The PDK used here is ASAP7 with modified .lib files: the timing, capacitance and power values were changed, while the .lef, .gds and wire RC files are unchanged. All results below are for the modified .lib, and differ from what the original PDK gives.

`config.mk`:
```
export PLATFORM = asap7
export DESIGN_NAME = exe_mul_seq
export DESIGN_NICKNAME = d
export VERILOG_FILES = /design/src/rtl/exe_mul_seq.sv
export SDC_FILE = /design/constraint.sdc
export NUM_CORES = 1
export LEC_CHECK = 0
export ABC_AREA = 1
export ABC_CLOCK_PERIOD_IN_PS = 1060
export BUFFER_PORTS_ARGS = -buffer_cell BUFx2_ASAP7_75t_R
export CORE_MARGIN = 0.75
export CORE_UTILIZATION = 55
export CORNER = TC
export DETAILED_ROUTE_END_ITERATION = 16
export PLACE_DENSITY = 0.79
export SLEW_MARGIN = 10
export SYNTH_ARGS = -nofsm -noshare
export SYNTH_HDL_FRONTEND = slang
export SYNTH_SLANG_ARGS = --single-unit
export TC_NLDM_LIB_FILES = /design/modified/asap7sc7p5t_AO_RVT_TT_nldm_211120.lib /design/modified/asap7sc7p5t_INVBUF_RVT_TT_nldm_220122.lib /design/modified/asap7sc7p5t_OA_RVT_TT_nldm_211120.lib /design/modified/asap7sc7p5t_SIMPLE_RVT_TT_nldm_211120.lib /design/modified/asap7sc7p5t_SEQ_RVT_TT_nldm_220123.lib
export TNS_END_PERCENT = 50
```
`constraint.sdc`:
```
# times in ps, capacitances in fF
create_clock -name clk -period 1060 [get_ports clk]
set_input_delay 53 -clock clk [delete_from_list [all_inputs] [get_ports clk]]
set_output_delay 53 -clock clk [all_outputs]
set_load 2 [all_outputs]
```
`src/rtl/exe_mul_seq.sv`:
```
// ---------------------------------------------------------------------------
// exe_mul_seq
// Sequential shift-add multiplier sitting behind the ID/EX pipeline register.
// A multiply seen on `start` is latched, iterated one (radix-2) or two
// (radix-4) multiplier bits per cycle, and the low WIDTH bits of the product
// are handed to EX/MEM with a one-cycle `done`/`wb_en` pulse. While the
// multiply is in flight `stall` freezes the PC, IF/ID and ID/EX registers.
//
// Build option:
//   MUL_RADIX4_EN  defined   -> two multiplier bits per cycle, N = WIDTH/2
//                  undefined -> one multiplier bit per cycle,  N = WIDTH
//   Products are bit-identical in both builds.
//
// Ports:
//   clk       in   rising-edge clock
//   rst       in   asynchronous reset, active low
//   start     in   ID/EX is_mul: a multiply occupies EX this cycle
//   flush     in   branch flush; kills any multiply in flight
//   op_a      in   multiplicand (Rm)
//   op_b      in   multiplier   (Rs)
//   dest_in   in   destination register of the multiply
//   stall     out  freeze front end and ID/EX register
//   done      out  one-cycle pulse; result/dest_out valid
//   wb_en     out  write-back enable for the product (same as done)
//   result    out  low WIDTH bits of op_a*op_b, held until the next completion
//   dest_out  out  destination register of the completed multiply
// ---------------------------------------------------------------------------
module exe_mul_seq #(
   parameter int WIDTH  = 32,
   parameter int DEST_W = 4
) (
   input  logic              clk,
   input  logic              rst,
   input  logic              start,
   input  logic              flush,
   input  logic [WIDTH-1:0]  op_a,
   input  logic [WIDTH-1:0]  op_b,
   input  logic [DEST_W-1:0] dest_in,
   output logic              stall,
   output logic              done,
   output logic              wb_en,
   output logic [WIDTH-1:0]  result,
   output logic [DEST_W-1:0] dest_out
);

`ifdef MUL_RADIX4_EN
   localparam int STEP = 2;
`else
   localparam int STEP = 1;
`endif
   localparam int N     = WIDTH / STEP;
   localparam int CNT_W = (N > 1) ? $clog2(N) : 1;
   localparam logic [CNT_W-1:0] LAST = CNT_W'(N - 1);

   typedef enum logic [1:0] {
      IDLE = 2'd0,
      RUN  = 2'd1,
      DONE = 2'd2
   } state_t;

   state_t             state, state_next;
   logic [CNT_W-1:0]   cnt;
   logic [WIDTH-1:0]   acc;
   logic [WIDTH-1:0]   mcand;
   logic [WIDTH-1:0]   mplier;
   logic [DEST_W-1:0]  dest;
   logic [WIDTH-1:0]   addend;
   logic [WIDTH-1:0]   acc_sum;

   // Partial product for this iteration; carries beyond WIDTH are dropped,
   // which is exactly the mod 2^WIDTH behaviour the write-back needs.
   always_comb begin
      // NOTE: every always_comb output gets a default first so no path can
      // leave it unassigned and infer a latch.
      addend = '0;
`ifdef MUL_RADIX4_EN
      if (mplier[0]) addend = mcand;
      if (mplier[1]) addend = addend + (mcand << 1);
`else
      if (mplier[0]) addend = mcand;
`endif
      acc_sum = acc + addend;
   end

   // Next-state and handshake outputs.
   always_comb begin
      state_next = state;
      unique case (state)
         IDLE: if (start && !flush) state_next = RUN;
         RUN: begin
            if (flush)             state_next = IDLE;
            else if (cnt == LAST)  state_next = DONE;
         end
         DONE:    state_next = IDLE;
         default: state_next = IDLE;
      endcase

      // Low in DONE so the pipeline advances together with the result;
      // start is deliberately ignored there because the same instruction is
      // still sitting in ID/EX.
      stall = !flush && ((state == IDLE && start) || state == RUN);
      done  = (state == DONE) && !flush;
      wb_en = done;
   end

   always_ff @(posedge clk or negedge rst) begin
      if (!rst) begin
         // NOTE: sequential state uses non-blocking assignments so every
         // register samples the pre-edge values regardless of statement order.
         state    <= IDLE;
         cnt      <= '0;
         acc      <= '0;
         mcand    <= '0;
         mplier   <= '0;
         dest     <= '0;
         result   <= '0;
         dest_out <= '0;
      end else begin
         state <= state_next;
         unique case (state)
            IDLE: begin
               if (start && !flush) begin
                  mcand  <= op_a;
                  mplier <= op_b;
                  dest   <= dest_in;
                  acc    <= '0;
                  cnt    <= '0;
               end
            end
            RUN: begin
               if (!flush) begin
                  acc    <= acc_sum;
                  mcand  <= mcand << STEP;
                  mplier <= mplier >> STEP;
                  cnt    <= cnt + 1'b1;
                  // Capture on the last iteration using the sum that includes
                  // this cycle's partial product.
                  if (cnt == LAST) begin
                     result   <= acc_sum;
                     dest_out <= dest;
                  end
               end
            end
            default: ;
         endcase
      end
   end

endmodule
```
`asap7_excerpts/config.mk`:
```
# Excerpt of asap7/config.mk
# A value set with ?= is a default, which the design's own settings replace.
export DONT_USE_CELLS          = *x1p*_ASAP7* *xp*_ASAP7*
export DONT_USE_CELLS          += SDF* ICG*
export IO_PLACER_H             ?= M4
export IO_PLACER_V             ?= M5
export PLACE_DENSITY ?= 0.60
export MIN_ROUTING_LAYER       ?= M2
export MIN_CLK_ROUTING_LAYER   ?= M4
export MAX_ROUTING_LAYER       ?= M7
```
`asap7_excerpts/tech.lef`:
```
# Excerpt of asap7/lef/asap7_tech_1x_201209.lef
LAYER M2
  TYPE ROUTING ;
  DIRECTION HORIZONTAL ;
  WIDTH 0.018 ;
  PITCH 0.045 0.036 ;
END M2
LAYER M3
  TYPE ROUTING ;
  DIRECTION VERTICAL ;
  PITCH 0.036 ;
  WIDTH 0.018 ;
END M3
LAYER M4
  TYPE ROUTING ;
  DIRECTION HORIZONTAL ;
  PITCH 0.048 ;
  WIDTH 0.024 ;
END M4
LAYER M5
  TYPE ROUTING ;
  DIRECTION VERTICAL ;
  PITCH 0.048 ;
  WIDTH 0.024 ;
END M5
LAYER M6
  TYPE ROUTING ;
  DIRECTION HORIZONTAL ;
  PITCH 0.064 ;
  WIDTH 0.032 ;
END M6
LAYER M7
  TYPE ROUTING ;
  DIRECTION VERTICAL ;
  PITCH 0.064 ;
  WIDTH 0.032 ;
  TYPE ROUTING ;
  DIRECTION VERTICAL ;
END M7
# Excerpt of asap7/lef/asap7sc7p5t_28_R_1x_220121a.lef
SITE asap7sc7p5t
  CLASS CORE ;
  SIZE 0.054 BY 0.270 ;
END asap7sc7p5t
```
`asap7_excerpts/setRC.tcl`:
```
# Excerpt of asap7/setRC.tcl
# Resistance in kohm and capacitance in fF, per um of wire. Final timing uses extracted values instead.
set_layer_rc -layer M2 -resistance 4.62311E-02 -capacitance 1.84542E-01
set_layer_rc -layer M3 -resistance 3.63251E-02 -capacitance 1.53955E-01
set_layer_rc -layer M4 -resistance 2.03083E-02 -capacitance 1.89434E-01
set_layer_rc -layer M5 -resistance 1.93005E-02 -capacitance 1.71593E-01
set_layer_rc -layer M6 -resistance 1.18619E-02 -capacitance 1.76146E-01
set_layer_rc -layer M7 -resistance 1.25311E-02 -capacitance 1.47030E-01
set_wire_rc -signal -resistance 3.23151E-02 -capacitance 1.73323E-01
set_wire_rc -clock -resistance 5.13971E-02 -capacitance 1.44549E-01
```
`asap7_excerpts/modified/cells.lib`:
```
/* Modified .lib (not the original ASAP7 values) */
/* An excerpt, not the whole library; the values are the modified ones that the flow read. Cells:
   for some kinds of gate, the type with the most instances after synthesis (run 1). It also covers
   part of the worst setup path after layout (run 1). Some of that path's arcs have their delay
   table, with only the index points near the path's slews and loads. Further tables are examples,
   with their first few index points only. Units and nominal conditions, the same in each file, are
   given once. Other cells, attributes and tables are omitted. */
/* /design/modified/asap7sc7p5t_AO_RVT_TT_nldm_211120.lib (modified) */
library (asap7sc7p5t_AO_RVT_TT_nldm_211120) {
  delay_model : table_lookup;
  capacitive_load_unit (1,ff);
  leakage_power_unit : "1pW";
  time_unit : "1ps";
  voltage_unit : "1V";
  nom_voltage : 0.7;
  lu_table_template (delay_template_7x7_x1) {
    variable_1 : input_net_transition;
    variable_2 : total_output_net_capacitance;
  }
  cell (AOI21x1_ASAP7_75t_R) {
    area : 0.11664;
    leakage_power () {
      value : 176.473;
    }
    pin (Y) {
      direction : output;
      function : "(!A1 * !B) + (!A2 * !B)";
      timing () {
        related_pin : "A1";
        timing_sense : negative_unate;
        timing_type : combinational;
        cell_rise (delay_template_7x7_x1) {
          index_1 ("5, 10");
          index_2 ("0.36, 0.72, 1.44");
          values ( \
            "11.0201, 13.0811, 17.041", \
            "12.7023, 14.7436, 18.7273" \
          );
        }
      }
    }
    pin (A1) {
      direction : input;
      capacitance : 0.956767;
    }
    pin (A2) {
      direction : input;
      capacitance : 0.828429;
    }
    pin (B) {
      direction : input;
      capacitance : 0.975558;
    }
  }
}
/* /design/modified/asap7sc7p5t_INVBUF_RVT_TT_nldm_220122.lib (modified) */
library (asap7sc7p5t_INVBUF_RVT_TT_nldm_211120) {
  lu_table_template (delay_template_7x7_x1) {
    variable_1 : input_net_transition;
    variable_2 : total_output_net_capacitance;
  }
  cell (BUFx2_ASAP7_75t_R) {
    area : 0.0729;
    leakage_power () {
      value : 253.752;
    }
    pin (Y) {
      direction : output;
      function : "A";
      timing () {
        related_pin : "A";
        timing_sense : positive_unate;
        timing_type : combinational;
        cell_rise (delay_template_7x7_x1) {
          index_1 ("160, 320");
          index_2 ("1.44, 2.88");
          values ( \
            "44.2035, 47.9851", \
            "56.3128, 60.6936" \
          );
        }
      }
    }
    pin (A) {
      direction : input;
      capacitance : 0.347281;
    }
  }
  cell (INVx1_ASAP7_75t_R) {
    area : 0.04374;
    leakage_power () {
      value : 138.129;
    }
    pin (Y) {
      direction : output;
      function : "!A";
    }
    pin (A) {
      direction : input;
      capacitance : 0.52074;
    }
  }
  cell (INVx2_ASAP7_75t_R) {
    area : 0.05832;
    pin (Y) {
      direction : output;
      function : "!A";
      timing () {
        related_pin : "A";
        timing_sense : negative_unate;
        timing_type : combinational;
        cell_fall (delay_template_7x7_x1) {
          index_1 ("10, 20, 40");
          index_2 ("1.44, 2.88");
          values ( \
            "11.988, 16.1366", \
            "15.7359, 21.2829", \
            "20.6637, 28.3305" \
          );
        }
      }
    }
    pin (A) {
      direction : input;
      capacitance : 1.00196;
    }
  }
  cell (INVx3_ASAP7_75t_R) {
    area : 0.0729;
    pin (Y) {
      direction : output;
      function : "!A";
      timing () {
        related_pin : "A";
        timing_sense : negative_unate;
        timing_type : combinational;
        cell_rise (delay_template_7x7_x1) {
          index_1 ("20, 40, 80");
          index_2 ("23.04, 46.08");
          values ( \
            "65.4923, 115.406", \
            "78.1153, 127.582", \
            "102.762, 152.71" \
          );
        }
      }
    }
    pin (A) {
      direction : input;
      capacitance : 1.48416;
    }
  }
}
/* /design/modified/asap7sc7p5t_OA_RVT_TT_nldm_211120.lib (modified) */
library (asap7sc7p5t_OA_RVT_TT_nldm_211120) {
  lu_table_template (delay_template_7x7_x1) {
    variable_1 : input_net_transition;
    variable_2 : total_output_net_capacitance;
  }
  power_lut_template (power_template_7x7_x1) {
    variable_1 : input_transition_time;
    variable_2 : total_output_net_capacitance;
  }
  cell (OAI21x1_ASAP7_75t_R) {
    area : 0.11664;
    leakage_power () {
      value : 333.402;
    }
    pin (Y) {
      direction : output;
      function : "(!A1 * !A2) + (!B)";
      timing () {
        related_pin : "A1";
        timing_sense : negative_unate;
        timing_type : combinational;
        cell_rise (delay_template_7x7_x1) {
          index_1 ("5, 10, 20");
          index_2 ("0.72, 1.44, 2.88");
          values ( \
            "12.5012, 15.9495, 22.793", \
            "14.3368, 17.8197, 24.7064", \
            "18.1442, 21.8078, 28.7185" \
          );
        }
      }
      internal_power () {
        related_pin : "B";
        when : "(!A1 * A2)";
        rise_power (power_template_7x7_x1) {
          index_1 ("5, 10, 20");
          index_2 ("0.72, 1.44, 2.88");
          values ( \
            "0.285613, 0.288681, 0.29361", \
            "0.277294, 0.28285, 0.284869", \
            "0.273679, 0.275302, 0.281707" \
          );
        }
      }
    }
    pin (A1) {
      direction : input;
      capacitance : 0.767556;
    }
    pin (A2) {
      direction : input;
      capacitance : 0.657223;
    }
    pin (B) {
      direction : input;
      capacitance : 0.862976;
    }
  }
}
/* /design/modified/asap7sc7p5t_SIMPLE_RVT_TT_nldm_211120.lib (modified) */
library (asap7sc7p5t_SIMPLE_RVT_TT_nldm_211120) {
  lu_table_template (delay_template_7x7_x1) {
    variable_1 : input_net_transition;
    variable_2 : total_output_net_capacitance;
  }
  power_lut_template (power_template_7x7_x1) {
    variable_1 : input_transition_time;
    variable_2 : total_output_net_capacitance;
  }
  cell (AND2x2_ASAP7_75t_R) {
    area : 0.08748;
    leakage_power () {
      value : 360.984;
    }
    pin (Y) {
      direction : output;
      function : "(A * B)";
      timing () {
        related_pin : "A";
        timing_sense : positive_unate;
        timing_type : combinational;
        cell_rise (delay_template_7x7_x1) {
          index_1 ("5, 10, 20");
          index_2 ("1.44, 2.88");
          values ( \
            "20.7989, 24.6342", \
            "22.0954, 25.9191", \
            "24.5663, 28.3835" \
          );
        }
      }
    }
    pin (A) {
      direction : input;
      capacitance : 0.343161;
    }
    pin (B) {
      direction : input;
      capacitance : 0.373689;
    }
  }
  cell (FAx1_ASAP7_75t_R) {
    area : 0.20412;
    leakage_power () {
      value : 464.694;
    }
    pin (CON) {
      direction : output;
      function : "(!A * !B) + (!A * !CI) + (!B * !CI)";
      timing () {
        related_pin : "A";
        timing_sense : negative_unate;
        timing_type : combinational;
        cell_rise (delay_template_7x7_x1) {
          index_1 ("5, 10, 20");
          index_2 ("0.72, 1.44, 2.88");
          values ( \
            "19.8179, 25.6314, 37.1948", \
            "21.4687, 27.3376, 38.8869", \
            "24.4225, 30.2841, 41.8794" \
          );
        }
      }
    }
    pin (SN) {
      direction : output;
      function : "(A * B * !CI) + (A * !B * CI) + (!A * B * CI) + (!A * !B * !CI)";
    }
    pin (A) {
      direction : input;
      capacitance : 1.4433;
    }
    pin (B) {
      direction : input;
      capacitance : 1.5774;
    }
    pin (CI) {
      direction : input;
      capacitance : 1.18062;
    }
  }
  cell (NAND2x1_ASAP7_75t_R) {
    area : 0.08748;
    leakage_power () {
      value : 174.26;
    }
    pin (Y) {
      direction : output;
      function : "(!A) + (!B)";
      timing () {
        related_pin : "B";
        timing_sense : negative_unate;
        timing_type : combinational;
        cell_fall (delay_template_7x7_x1) {
          index_1 ("80, 160");
          index_2 ("0.72, 1.44, 2.88");
          values ( \
            "19.9764, 26.7349, 37.5255", \
            "24.0877, 33.2758, 48.0815" \
          );
        }
      }
      internal_power () {
        related_pin : "B";
        rise_power (power_template_7x7_x1) {
          index_1 ("5, 10, 20");
          index_2 ("0.72, 1.44");
          values ( \
            "0.213285, 0.221769", \
            "0.204894, 0.211541", \
            "0.196593, 0.201651" \
          );
        }
      }
    }
    pin (A) {
      direction : input;
      capacitance : 0.742637;
    }
    pin (B) {
      direction : input;
      capacitance : 0.742748;
    }
  }
  cell (NOR2x1_ASAP7_75t_R) {
    area : 0.08748;
    leakage_power () {
      value : 109.144;
    }
    pin (Y) {
      direction : output;
      function : "(!A * !B)";
      timing () {
        related_pin : "B";
        timing_sense : negative_unate;
        timing_type : combinational;
        cell_fall (delay_template_7x7_x1) {
          index_1 ("80, 160");
          index_2 ("1.44, 2.88");
          values ( \
            "37.3831, 50.5503", \
            "50.186, 68.1" \
          );
        }
      }
    }
    pin (A) {
      direction : input;
      capacitance : 0.831129;
    }
    pin (B) {
      direction : input;
      capacitance : 0.844259;
    }
  }
  cell (NOR2x2_ASAP7_75t_R) {
    area : 0.1458;
    pin (Y) {
      direction : output;
      function : "(!A * !B)";
      timing () {
        related_pin : "B";
        timing_sense : negative_unate;
        timing_type : combinational;
        cell_rise (delay_template_7x7_x1) {
          index_1 ("20, 40");
          index_2 ("5.76, 11.52, 23.04");
          values ( \
            "31.3743, 47.7467, 80.1022", \
            "40.2466, 57.078, 89.5402" \
          );
        }
      }
    }
    pin (A) {
      direction : input;
      capacitance : 1.60256;
    }
    pin (B) {
      direction : input;
      capacitance : 1.70219;
    }
  }
  cell (TIEHIx1_ASAP7_75t_R) {
    area : 0.04374;
    leakage_power () {
      value : 1.62214;
    }
    pin (H) {
      direction : output;
      function : "1";
    }
  }
  cell (XOR2x2_ASAP7_75t_R) {
    area : 0.16038;
    leakage_power () {
      value : 547.986;
    }
    pin (Y) {
      direction : output;
      function : "(A * !B) + (!A * B)";
      timing () {
        related_pin : "A";
        timing_sense : positive_unate;
        timing_type : combinational;
        when : "!B";
        cell_rise (delay_template_7x7_x1) {
          index_1 ("5, 10, 20");
          index_2 ("1.44, 2.88, 5.76");
          values ( \
            "32.0283, 37.4601, 46.7694", \
            "33.7055, 39.1337, 48.4428", \
            "36.8155, 42.2183, 51.495" \
          );
        }
      }
    }
    pin (A) {
      direction : input;
      capacitance : 0.607752;
    }
    pin (B) {
      direction : input;
      capacitance : 0.64154;
    }
  }
}
/* /design/modified/asap7sc7p5t_SEQ_RVT_TT_nldm_220123.lib (modified) */
library (asap7sc7p5t_SEQ_RVT_TT_nldm_220123) {
  lu_table_template (delay_template_7x7) {
    variable_1 : input_net_transition;
    variable_2 : total_output_net_capacitance;
  }
  power_lut_template (passive_power_template_7x1) {
    variable_1 : input_transition_time;
  }
  cell (DFFASRHQNx1_ASAP7_75t_R) {
    area : 0.37908;
    leakage_power () {
      value : 666.562;
    }
    pin (QN) {
      direction : output;
      function : "IQN";
      timing () {
        related_pin : "CLK";
        timing_sense : non_unate;
        timing_type : rising_edge;
        cell_rise (delay_template_7x7) {
          index_1 ("5, 10, 20");
          index_2 ("1.44, 2.88");
          values ( \
            "83.0147, 95.5524", \
            "85.5475, 98.0937", \
            "90.5054, 103.038" \
          );
        }
      }
    }
    pin (CLK) {
      direction : input;
      capacitance : 0.310142;
      internal_power () {
        when : "(!D * !RESETN * !SETN * !QN)";
        rise_power (passive_power_template_7x1) {
          index_1 ("5, 10, 20");
          values ( \
            "0.245653, 0.242979, 0.23849" \
          );
        }
      }
    }
    pin (D) {
      direction : input;
      capacitance : 0.376325;
    }
    pin (RESETN) {
      direction : input;
      capacitance : 0.495659;
    }
    pin (SETN) {
      direction : input;
      capacitance : 0.723232;
    }
    ff (IQN,IQNN) {
      clear : "!SETN";
      clocked_on : "CLK";
      next_state : "!D";
      preset : "!RESETN";
    }
  }
}
```
# results with the modified .lib
**Word level (Yosys, flattened, before mapping)**

Cells that the tools add are included.

- Bits in registers: 143
- Bits of input ports: 72
- Output and inout bits: 39
- Logic and storage cells: 46

- Add/subtract/negate cells: 2
- Equal/unequal tests: 6
- Multiplexer cells: 17
- Bitwise operators: 1
- Reduce and logical (&&, ||, !) cells: 12

Operators by type and width:

| kind | number |
|---|---|
| 2-to-1 mux 32 bit | 7 |
| one-hot mux 32 bit (2 select lines) | 3 |
| adder 32 bit | 1 |
| 2-to-1 mux 5 bit | 2 |
| one-hot mux 5 bit (2 select lines) | 1 |
| 2-to-1 mux 2 bit | 3 |
| AND reduction 3 bit | 2 |
| adder 5 x 1 -> 5 bit (second input constant) | 1 |
| equality test 5 bit (second input constant) | 1 |
| logical AND 1 bit | 4 |
| one-hot mux 2 bit (2 select lines) | 1 |
| AND reduction 2 bit | 2 |
| != test 3 x 2 -> 1 bit (second input constant) | 1 |
| equality test 2 x 1 -> 1 bit (second input constant) | 1 |
| equality test 2 bit (second input constant) | 1 |
| logical NOT 2 bit | 1 |
| != test 2 x 1 -> 1 bit (second input constant) | 1 |
| != test 2 bit (second input constant) | 1 |
| nonzero test 2 bit | 1 |
| logical NOT 1 bit | 1 |
| logical OR 1 bit | 1 |
| inverter 1 bit | 1 |

**Longest topological paths before layout**

Gate-level depths: netlist (run 1).

- Word-level depth: 4
- Gate-level depth with buffers: 14
- Mapped depth without buffers: 13

**Least setup slack after synthesis (run 1)**

Ideal clock, no wire load.

- Path kind: flip-flop to flip-flop
- From: register mplier[0]
- To: register acc[30]
- Library setup time: 42.1 ps
- Data arrival time: 450.4 ps
- Required time: 1,017.9 ps
- Path slack: 567.5 ps
- Stages on the path, launching flop included: 15
- Buffers on the path: 2
- Period minus slack after synthesis: 492.5 ps
- Path through: DFFASRHQNx1 BUFx12f BUFx3 NOR2x1 NAND2x1 FAx1 NAND3x1 NOR2x1 OAI21x1 NOR2x1 OAI21x1 INVx1 OAI21x1 NAND2x1 OAI21x1

- Cells in the longest elaborated chain, start to end: 4

Ends and longest elaborated chain:

| what | RTL line | RTL |
|---|---|---|
| start: declaration | 65 | `logic [WIDTH-1:0] mplier;` |
| start signal: assignment | 124 | `mplier <= op_b;` |
| start signal: assignment | 134 | `mplier <= mplier >> STEP;` |
| 2-to-1 mux 32 bit | 80 | `if (mplier[0]) addend = mcand;` |
| adder 32 bit | 82 | `acc_sum = acc + addend;` |
| 2-to-1 mux 32 bit | 131 | `if (!flush) begin` |
| one-hot mux 32 bit (2 select lines) | 120 | `unique case (state)` |
| end signal: assignment | 132 | `acc <= acc_sum;` |
| end: declaration | 63 | `logic [WIDTH-1:0] acc;` |

Every way passes these cells. The select of a mux whose other input is x is not followed.
A chain may end at the register's enable or synchronous reset.

**Final worst setup path (run 1)**

- From: register state[1]
- To: output port stall

- Cells in the longest elaborated chain, start to end: 4
- Elaborated cells between the ends (all ways): 5
- Classes of those cells: eq/ne (1); reduce/logical (4)

Ends and longest elaborated chain:

| what | RTL line | RTL |
|---|---|---|
| start: declaration | 61 | `state_t state, state_next;` |
| start signal: assignment | 119 | `state <= state_next;` |
| logical NOT 2 bit | 101 | `stall = !flush && ((state == IDLE && start) \|\| state == RUN);` |
| logical AND 1 bit | 101 |  |
| logical OR 1 bit * | 101 |  |
| logical AND 1 bit * | 101 |  |
| end: declaration | 39 | `output logic stall,` |

Every way passes the cells marked *; elsewhere a longest branch is shown, timed or not.

**Use of the excerpt's cells after synthesis (run 1)**

Cells by type:

| library cell | number | area (um2) |
|---|---|---|
| NAND2x1 | 188 | 16.446 |
| OAI21x1 | 144 | 16.796 |
| DFFASRHQNx1 | 143 | 54.208 |
| INVx1 | 133 | 5.817 |
| AOI21x1 | 85 | 9.914 |
| NOR2x1 | 76 | 6.648 |
| BUFx2 | 55 | 4.010 |
| AND2x2 | 34 | 2.974 |
| NOR2x2 | 27 | 3.937 |
| XOR2x2 | 15 | 2.406 |
| INVx2 | 11 | 0.642 |
| FAx1 | 1 | 0.204 |
| INVx3 | 1 | 0.073 |
| TIEHIx1 | 1 | 0.044 |
| other types (21) | 219 | 27.381 |
| all cells | 1,133 | 151.501 |

**Slew, load and delay along the final worst setup path (run 1)**

With extracted wires. A load is pins plus wire; the timer also models wire resistance, so a delay can differ from the table's value at that load.

- Path kind: flip-flop to output port
- Clock arrival at the launching flip-flop: 71.1 ps

Arcs:

| library cell | timing arc | edge in and out | wire delay to the input (ps) | input transition (ps) | fanout | load capacitance (fF) | cell delay (ps) | output arrival (ps) |
|---|---|---|---|---|---|---|---|---|
| DFFASRHQNx1 | CLK to QN | rise to rise | 0.0 | 13.0 | 2 | 1.54 | 87.9 | 159.0 |
| INVx2 | A to Y | rise to fall | 0.1 | 39.9 | 2 | 2.27 | 25.0 | 184.1 |
| NOR2x2 | B to Y | fall to rise | 0.2 | 28.2 | 25 | 18.20 | 67.8 | 252.0 |
| NAND2x1 | B to Y | rise to fall | 0.4 | 132.1 | 1 | 0.95 | 25.3 | 277.7 |
| BUFx6f | A to Y | fall to fall | 0.1 | 35.4 | 23 | 20.74 | 34.8 | 312.6 |
| INVx2 | A to Y | fall to rise | 0.4 | 32.1 | 19 | 11.44 | 59.1 | 372.1 |
| NOR2x1 | B to Y | rise to fall | 0.6 | 92.7 | 2 | 2.42 | 48.8 | 421.5 |
| INVx3 | A to Y | fall to rise | 0.2 | 64.2 | 74 | 38.10 | 115.8 | 537.5 |
| BUFx2 | A to Y | rise to rise | 20.5 | 221.1 | 1 | 2.17 | 50.8 | 608.8 |

- Data arrival time: 609.0 ps
- Required time: 1,007.0 ps
- Path slack: 398.0 ps

# results with the modified .lib
==> reports/qor.yml, run 1 <==
status:
  status: "finished with violations"
  violations: "negative hold slack"
worst_setup_path:
  crit_chain: "INVx2, NOR2x2, NAND2x1, BUFx6f, INVx2, NOR2x1, INVx3, BUFx2"
  slowest_stage: "INVx3"
  r2r_cells: 9
  cp.required_ps: 1007
  crit_arrival_ps: 609
  worst-path-buf-inv: 5
  cp_top_family: "buffers and inverters"
  worstSetupPathType: "reg -> out"
  crit_start: "state[1]$_DFFE_PN0P_"
  cp_common_cell: "INVx2"
  end_kind: "output port"
  start_kind: "register"
  critical_path_cell_count: 8
  r2r_slack_ps: 423
  cpPeakStageDelay_ps: 116
  critPathMaxFanout: 74
  rr_startpoint: "state[1]$_DFFE_PN0P_"
  crit-reg2reg-capture: "mplier[0]$_DFFE_PN0P_"
finish:
  antenna_cells: 0
  multi_input_area_um2: 85.2
  layout.cells.non_filler: 1487
  final_util_pct: 62.6
  drive_above_1_share_pct: 25.4
  area_growth_pct: 12.8
  nets: 1425
  fillers: 1468
  regArea_um2: 54.2
  final_cell_mix: "NAND2x1, OAI21x1, DFFASRHQNx1, TIEHIx1, INVx1"
  layout_commonest_cell: "NAND2x1"
  postLayoutCellArea_um2: 171
timing:
  hold_slack_ps: -11.3
  setup-violations-final: 0
  period_share_pct: 62.5
  worst_slew_margin_rel_pct: 24.2
  grt_setup_unrepaired: "no"
  layout_setup_ws_ps: 398
  fin_crit_ps: 662
  hold_violations: 12
  clock_skew_ps: 4.28
  clock.fmax_mhz: 1510
  tightest_slew_ps: 243
  fin_setup_tns_ps: 0
  slew_viol_final: 0
placement:
  dp.cells: 1450
  io_buffers: 110
  pre_cts_ws_ps: 447
  place_congestion: 0.571
  postPlaceCellArea_um2: 165
  dp_hpwl_mm: 2.18
global_routing:
  track_usage_pct: 11.0
  grt_pass1_vias: 9568
  grt_max_degree: 144
  grt.overflow.total: 0
  grt_pass1_wl_mm: 4.64
yosys:
  ys_seq_elements: 143
  syn_area_um2: 152
  ys_seq_area_share_pct: 35.8
  synth.distinct_cells: 35
  syn_area_per_cell_um2: 0.134
  synth_warnings: 1
  syn_inst: 1133
drt:
  viasPerCell: 6.97
  drc: 0
  post_drt_wl_per_cell_um: 1.93
  vias: 10400
  antenna_left: 0
  dr.pass1.iters: 3
  drtIter0Drc: 250
  drt-total-wl_mm: 2.87
power_and_ir_drop:
  vdd_drop_max_uv: 1710
  power_density_nw_per_um2: 4390
  power.leakage_nw: 251
  p_total_mw: 0.751
die:
  start_util_pct: 55.5
  io-pin-count: 111
  rows: 61
  die_w_um: 18.1
  die_h_um: 18.1
  core_um2: 273
  die_area_um2: 327
clocking:
  numCtsBuffers: 17
  htreeDepth: 4
  cts_tree: "built"
  cts_buffer_depth: 2
  clkSlewWorstSetupHoldPaths_ps: 14
  cts_resized: 0
  clock-sinks: 143
  clk_latency_ps: 72
  cts-root-buf: "BUFx4"
flow_run:
  drv_cap: 0
min_path:
  hp-class: "in -> async"
==> tightest hold or removal path, cell delays in order <==
cell	delay [ps]
BUFx2	13
BUFx3	14
BUFx6f	35
==> cells in the mapped netlist, drive strengths merged <==
master     count  area, µm²
OAI22          2      0.292
AOI21         85       9.91
XOR2          18       2.93
AO32           2      0.233
XNOR2          2      0.335
OAI21        144       16.8
OA211         56       6.53
TIEHI          1     0.0437
OA21           7      0.714
AND3          13       1.14
INV          145       6.53
FA             1      0.204
BUF           63       5.50
DFFASRHQN    143       54.2
NOR2         103       10.6
AND2          35       3.12
AND4           1      0.102
NOR3           5      0.802
AO21          49       4.29
AO22          12       1.59
NAND2        222       21.4
NAND3         24       4.24
==> how the worst max path moves through the flow <==
stage,slack [ps],to
global placement,455,mplier[1]$_DFFE_PN0P_
floorplan,568,acc[30]$_DFFE_PN0P_
CTS,405,stall
global route,377,stall
detailed placement,447,mcand[16]$_DFFE_PN0P_
finish,398,stall
==> logic make-up (layout without fill, tap and decap cells) <==
logic type               after synthesis  count (layout)  synth area share [%]
AND/OR/NAND/NOR                      403             403                  27.3
AO/OA/AOI/OAI                        357             357                  26.6
buffers and inverters                208             298                  7.94
flip-flops                           143             143                  35.8
XOR/XNOR                              20              20                  2.16
adder cells (fa/ha/maj)                1               1                 0.135
other                                  1             143                0.0289
==> state kept, by name, indices dropped and copies added (netlist names) <==
register,cells
mplier,32
dest_out,4
mcand,32
dest,4
acc,32
cnt,5
state,2
result,32
==> report_power, final <==
part           total [mW]  internal [mW]  switching [mW]
clock               0.154         0.0968          0.0575
sequential          0.206          0.172          0.0343
combinational       0.391          0.165           0.225
total               0.751          0.434           0.317
==> area by class of cell <==
cell class / instances / share of cell area, %
clock buffer: 18 / 2.23
clock inverter: 14 / 1.16
inverter: 145 / 3.87
multi-input combinational: 781 / 49.9
sequential: 143 / 31.7
tap: 122 / 2.08
tie: 143 / 3.66
timing repair buffer: 121 / 5.43
==> what timing repair did <==
item                      4_1_cts  5_1_grt
setup buffers                   0        0
hold buffers                    2        3
hold endpoints to repair       15        3
==> per-layer routing <==
layer  track usage [%]  routed length (µm)  up-vias
M4                2.74                 282       66
M2                28.4                1170     5747
M7                   0                   0        -
M3                21.0                1360      587
M5                2.05                  54        0
M1                   -                   -     3959
M6                   0                   0        0
No activity file was read; power rests on OpenSTA's default activity.
==> inputs of run 2 (changes only) <==
--- a/config.mk
+++ b/config.mk
@@ -6,13 +6,13 @@
 export NUM_CORES = 1
 export LEC_CHECK = 0
 export ABC_AREA = 1
-export ABC_CLOCK_PERIOD_IN_PS = 1060
+export ABC_CLOCK_PERIOD_IN_PS = 563
 export BUFFER_PORTS_ARGS = -buffer_cell BUFx2_ASAP7_75t_R
 export CORE_MARGIN = 0.75
 export CORE_UTILIZATION = 55
 export CORNER = TC
 export DETAILED_ROUTE_END_ITERATION = 16
-export PLACE_DENSITY = 0.79
+export PLACE_DENSITY = 0.81
 export SLEW_MARGIN = 10
 export SYNTH_ARGS = -nofsm -noshare
 export SYNTH_HDL_FRONTEND = slang
==> constraint.sdc (replaced) <==
# times in ps, capacitances in fF
create_clock -name clk -period 563 [get_ports clk]
set_input_delay 28.15 -clock clk [delete_from_list [all_inputs] [get_ports clk]]
set_output_delay 28.15 -clock clk [all_outputs]
set_load 2 [all_outputs]
# results with the modified .lib
==> reports/qor.yml, run 2 (same netlist as run 1, synthesis figures left out) <==
status:
  status: "finished with violations"
  violations: "negative hold slack"
drt:
  dr_wl_m4_um: 334
  vias: 10900
  post_drt_wl_per_cell_um: 1.96
  wl_m2_mm: 1.17
  drc: 0
  wl_m3_mm: 1.48
  dr.pass1.iters: 4
  antenna_left: 0
  drtIter0Drc: 254
  viasPerCell: 7.00
  drt-total-wl_mm: 3.04
timing:
  clock_skew_ps: 4.04
  grt_setup_unrepaired: "no"
  tightest_slew_ps: 272
  hold_slack_ps: -3.17
  worst_slew_margin_rel_pct: 14.9
  clock.fmax_mhz: 1980
  period_share_pct: 89.6
  fin_crit_ps: 505
  fin_setup_tns_ps: 0
  setup-violations-final: 0
  slew_viol_final: 0
  layout_setup_ws_ps: 58.4
  hold_violations: 2
die:
  rows: 61
  io-pin-count: 111
  die_w_um: 18.1
  die_h_um: 18.1
  start_util_pct: 55.5
  core_um2: 273
  die_area_um2: 327
finish:
  antenna_cells: 0
  area_growth_pct: 15.8
  layout_commonest_cell: "NAND2x1"
  final_cell_mix: "NAND2x1, BUFx2, OAI21x1"
  nets: 1492
  drive_above_1_share_pct: 28.9
worst_setup_path:
  critPathMaxFanout: 26
  worstSetupPathType: "reg -> reg"
  crit_arrival_ps: 545
  cp.required_ps: 603
  start_kind: "register"
  end_kind: "register"
clocking:
  htreeDepth: 4
  cts-root-buf: "BUFx4"
  postCtsSetupBuffers: 0
  cts_tree: "built"
  clkSlewWorstSetupHoldPaths_ps: 13
  numCtsBuffers: 17
  clock-sinks: 143
  cts_buffer_depth: 2
  clk_latency_ps: 73
flow_run:
  drv_cap: 0
placement:
  pre_cts_ws_ps: 64.5
  place_congestion: 0.606
  io_buffers: 110
  dp_hpwl_mm: 2.29
min_path:
  hp-class: "in -> async"
power_and_ir_drop:
  power.leakage_nw: 261
  power_density_nw_per_um2: 8060
  vdd_drop_max_uv: 3580
global_routing:
  track_usage_pct: 11.7
  grt_max_degree: 144
  grt.overflow.total: 0
  grt_pass1_wl_mm: 4.90
  grt_pass1_vias: 9769
-- run 2: power breakdown --
group / switching, mW / internal, mW / leakage, nW
Sequential: 0.0677 / 0.324 / 56.3
Combinational: 0.423 / 0.321 / 191
Clock: 0.0982 / 0.179 / 13.9
-- run 2: through the flow --
step	hold WS, ps	cell area, µm²	instances	total power, mW	utilization (%)
after floorplan	-2.96	158	1275	1.04	-
after global placement	53.4	166	1457	1.12	60.7
after detailed placement	52.5	166	1457	1.13	60.7
after CTS	0.0672	175	1545	1.41	64.0
after global routing	0.560	175	1554	1.47	64.3
final	-3.17	175	1554	1.41	64.3
-- run 2: timing repair --
| action | in CTS | in global routing |
|---|---|---|
| endpoints found under the hold margin | 191 | 19 |
| resized for setup | 0 | 0 |
| hold buffers | 56 | 9 |
-- run 2: area by class of cell --
cell class	instances	area (µm²)
multi-input cells	781	85.2
fillers	1438	97.6
tie cells	143	6.25
clock buffers	19	3.88
repair buffers	188	14.7
flip-flops and latches	143	54.2
well taps	122	3.56
inverters	145	6.62
clock inverters	13	1.04
-- run 2: worst max-delay path, cell delays in order (launching register included) --
cell and delay (ps):
DFFASRHQNx1 84, BUFx6f 27, BUFx6f 29, NOR2x1 26
NAND2x1 27, NAND2x1 38, NOR2x1 44, AND2x2 35
NAND2x1 14, NOR2x1 30, OAI21x1 34, NAND2x1 17
NAND2x1 17, NAND2x1 20, OAI21x1 18
-- run 2: final timing paths --
| kind | from | slack (ps) | end | cells after the start |
|---|---|---|---|---|
| max in group asynchronous | rst | 468 | acc[4]$_DFFE_PN0P_ | 5 |
| max reg2reg | mplier[0]$_DFFE_PN0P_ | 58 | acc[22]$_DFFE_PN0P_ | 14 |
| min | rst | -3 | mplier[5]$_DFFE_PN0P_ | 5 |
| min in group clk | op_a[30] | 4 | mcand[30]$_DFFE_PN0P_ | 4 |
| max | mplier[0]$_DFFE_PN0P_ | 58 | acc[22]$_DFFE_PN0P_ | 14 |
| min reg2reg | mplier[12]$_DFFE_PN0P_ | 81 | mplier[12]$_DFFE_PN0P_ | 1 |
-- run 2: layer usage --
layer | up-vias | track usage, %
M2 | 6044 | 29.7
M3 | 673 | 22.7
M7 | - | 0
M1 | 4093 | -
M5 | 2 | 2.14
M4 | 71 | 2.97
M6 | 0 | 0
==> inputs of run 3 (changes only) <==
--- a/config.mk
+++ b/config.mk
@@ -8,11 +8,12 @@
 export ABC_AREA = 1
 export ABC_CLOCK_PERIOD_IN_PS = 563
 export BUFFER_PORTS_ARGS = -buffer_cell BUFx2_ASAP7_75t_R
-export CORE_MARGIN = 0.75
+export CORE_MARGIN = 1
 export CORE_UTILIZATION = 55
 export CORNER = TC
 export DETAILED_ROUTE_END_ITERATION = 16
 export PLACE_DENSITY = 0.81
+export RECOVER_POWER = 50
 export SLEW_MARGIN = 10
 export SYNTH_ARGS = -nofsm -noshare
 export SYNTH_HDL_FRONTEND = slang
# results with the modified .lib
==> reports/qor.yml, run 3 (same netlist as run 1, synthesis figures left out) <==
worst_setup_path:
  critPathMaxFanout: 10
  cp.required_ps: 606
  worstSetupPathType: "reg -> reg"
  end_kind: "register"
  start_kind: "register"
  r2r_cells: 12
  crit_arrival_ps: 563
power_and_ir_drop:
  seqPwrFrac_pct: 27.0
  power.leakage_nw: 264
  netSwitchingPower_mw: 0.596
  internal_power_mw: 0.854
  vdd_drop_max_uv: 3150
  power_density_nw_per_um2: 8210
  clock_power_share_pct: 21.1
  power_frac_comb_pct: 51.9
  p_sw_share_pct: 41.1
timing:
  clock.fmax_mhz: 1920
  setup-violations-final: 0
  hold_violations: 0
  worst_slew_margin_rel_pct: 15.4
  slew_viol_final: 0
  clock_skew_ps: 4.05
  hold_slack_ps: 5.11
  tightest_slew_ps: 271
  fin_setup_tns_ps: 0
  period_share_pct: 92.4
  fin_crit_ps: 520
  grt_setup_unrepaired: "no"
drt:
  vias: 11000
  drc: 0
  dr.pass1.iters: 4
  drt-total-wl_mm: 3.08
  viasPerCell: 7.05
  post_drt_wl_per_cell_um: 1.97
  antenna_left: 0
  drtIter0Drc: 304
placement:
  dp.cells: 1461
  dp_hpwl_mm: 2.32
  place_congestion: 0.665
  postPlaceCellArea_um2: 166
  io_buffers: 110
global_routing:
  track_usage_pct: 11.1
  grt_pass1_wl_mm: 4.92
  grt_pass1_vias: 9726
  grt.overflow.total: 0
  grt_max_degree: 144
finish:
  drive_above_1_share_pct: 29.3
  final_cell_mix: "NAND2x1, BUFx2, OAI21x1"
  postLayoutCellArea_um2: 177
  area_growth_pct: 16.6
  antenna_cells: 0
  layout_commonest_cell: "NAND2x1"
  layout.cells.non_filler: 1561
  nets: 1499
die:
  die_h_um: 18.6
  core_um2: 272
  die_w_um: 18.6
  io-pin-count: 111
  start_util_pct: 55.7
  rows: 61
  die_area_um2: 346
clocking:
  clkSlewWorstSetupHoldPaths_ps: 14
  cts-root-buf: "BUFx4"
  ctsHoldBuffers: 56
  cts_resized: 0
  cts_buffer_depth: 2
  postCtsSetupBuffers: 0
  clock-sinks: 143
  numCtsBuffers: 17
  cts_tree: "built"
  clk_latency_ps: 74
  htreeDepth: 4
min_path:
  hp-class: "in -> reg"
  holdPathStages: 4
status:
  status: "completed"
flow_run:
  drv_cap: 0
## run 3: area by class of cell
type / instances / area (µm²)
Tie cell: 143 / 6.25
Clock inverter: 12 / 1.12
Sequential cell: 143 / 54.2
Multi-Input combinational cell: 781 / 85.2
Clock buffer: 20 / 4.32
Inverter: 145 / 6.62
Timing Repair Buffer: 195 / 15.3
Tap cell: 122 / 3.56
Fill cell: 1369 / 95.5
## run 3: worst max-delay path, stage by stage, from the launching register on
cell	delay [ps]
DFFASRHQNx1	94
BUFx6f	32
BUFx6f	26
NOR2x1	24
NAND2x1	31
NAND2x1	42
NOR2x1	48
AND2x2	38
NAND2x2	19
NAND2x1	28
AO21x1	41
XOR2x2	47
OAI21x1	17
## run 3: per-layer routing
metal  share of wire (%)  routed length, µm  global-route usage [%]
M6                     0                  0                       0
M2                    39               1210                    28.6
M4                    12                365                    3.35
M3                    47               1440                    20.6
M5                   1.9                 58                    2.21
M7                     0                  0                  0.0164
## run 3: metrics by stage
step | total power [mW] | utilization, % | worst slack, ps
3_5_place_dp | 1.13 | 61.1 | 55.3
3_3_place_gp | 1.12 | 61.1 | 57.7
2_1_floorplan | 1.04 | - | 70.5
4_1_cts | 1.44 | 64.6 | 53.1
6_report | 1.45 | 64.9 | 43.0
5_1_grt | 1.50 | 64.9 | 33.4
## run 3: final timing paths
check                                 startpoint                    end  slack [ps]
min in group asynchronous                    rst  mplier[4]$_DFFE_PN0P_          37
min                                      op_a[7]   mcand[7]$_DFFE_PN0P_           5
max reg2reg                mplier[0]$_DFFE_PN0P_    acc[16]$_DFFE_PN0P_          43
min reg2reg                mplier[3]$_DFFE_PN0P_  mplier[3]$_DFFE_PN0P_          81
max                        mplier[0]$_DFFE_PN0P_    acc[16]$_DFFE_PN0P_          43
max in group asynchronous                    rst     acc[5]$_DFFE_PN0P_         287
## run 3: power by group through the flow
| stage | clock [mW] | sequential (mW) | combinational [mW] |
|---|---|---|---|
| after detailed placement | 0 | 0.392 | 0.740 |
| after global placement | 0 | 0.393 | 0.730 |
| after floorplan | 0 | 0.375 | 0.661 |
| final | 0.305 | 0.391 | 0.753 |
| after CTS | 0.307 | 0.389 | 0.748 |
| after global routing | 0.317 | 0.395 | 0.790 |
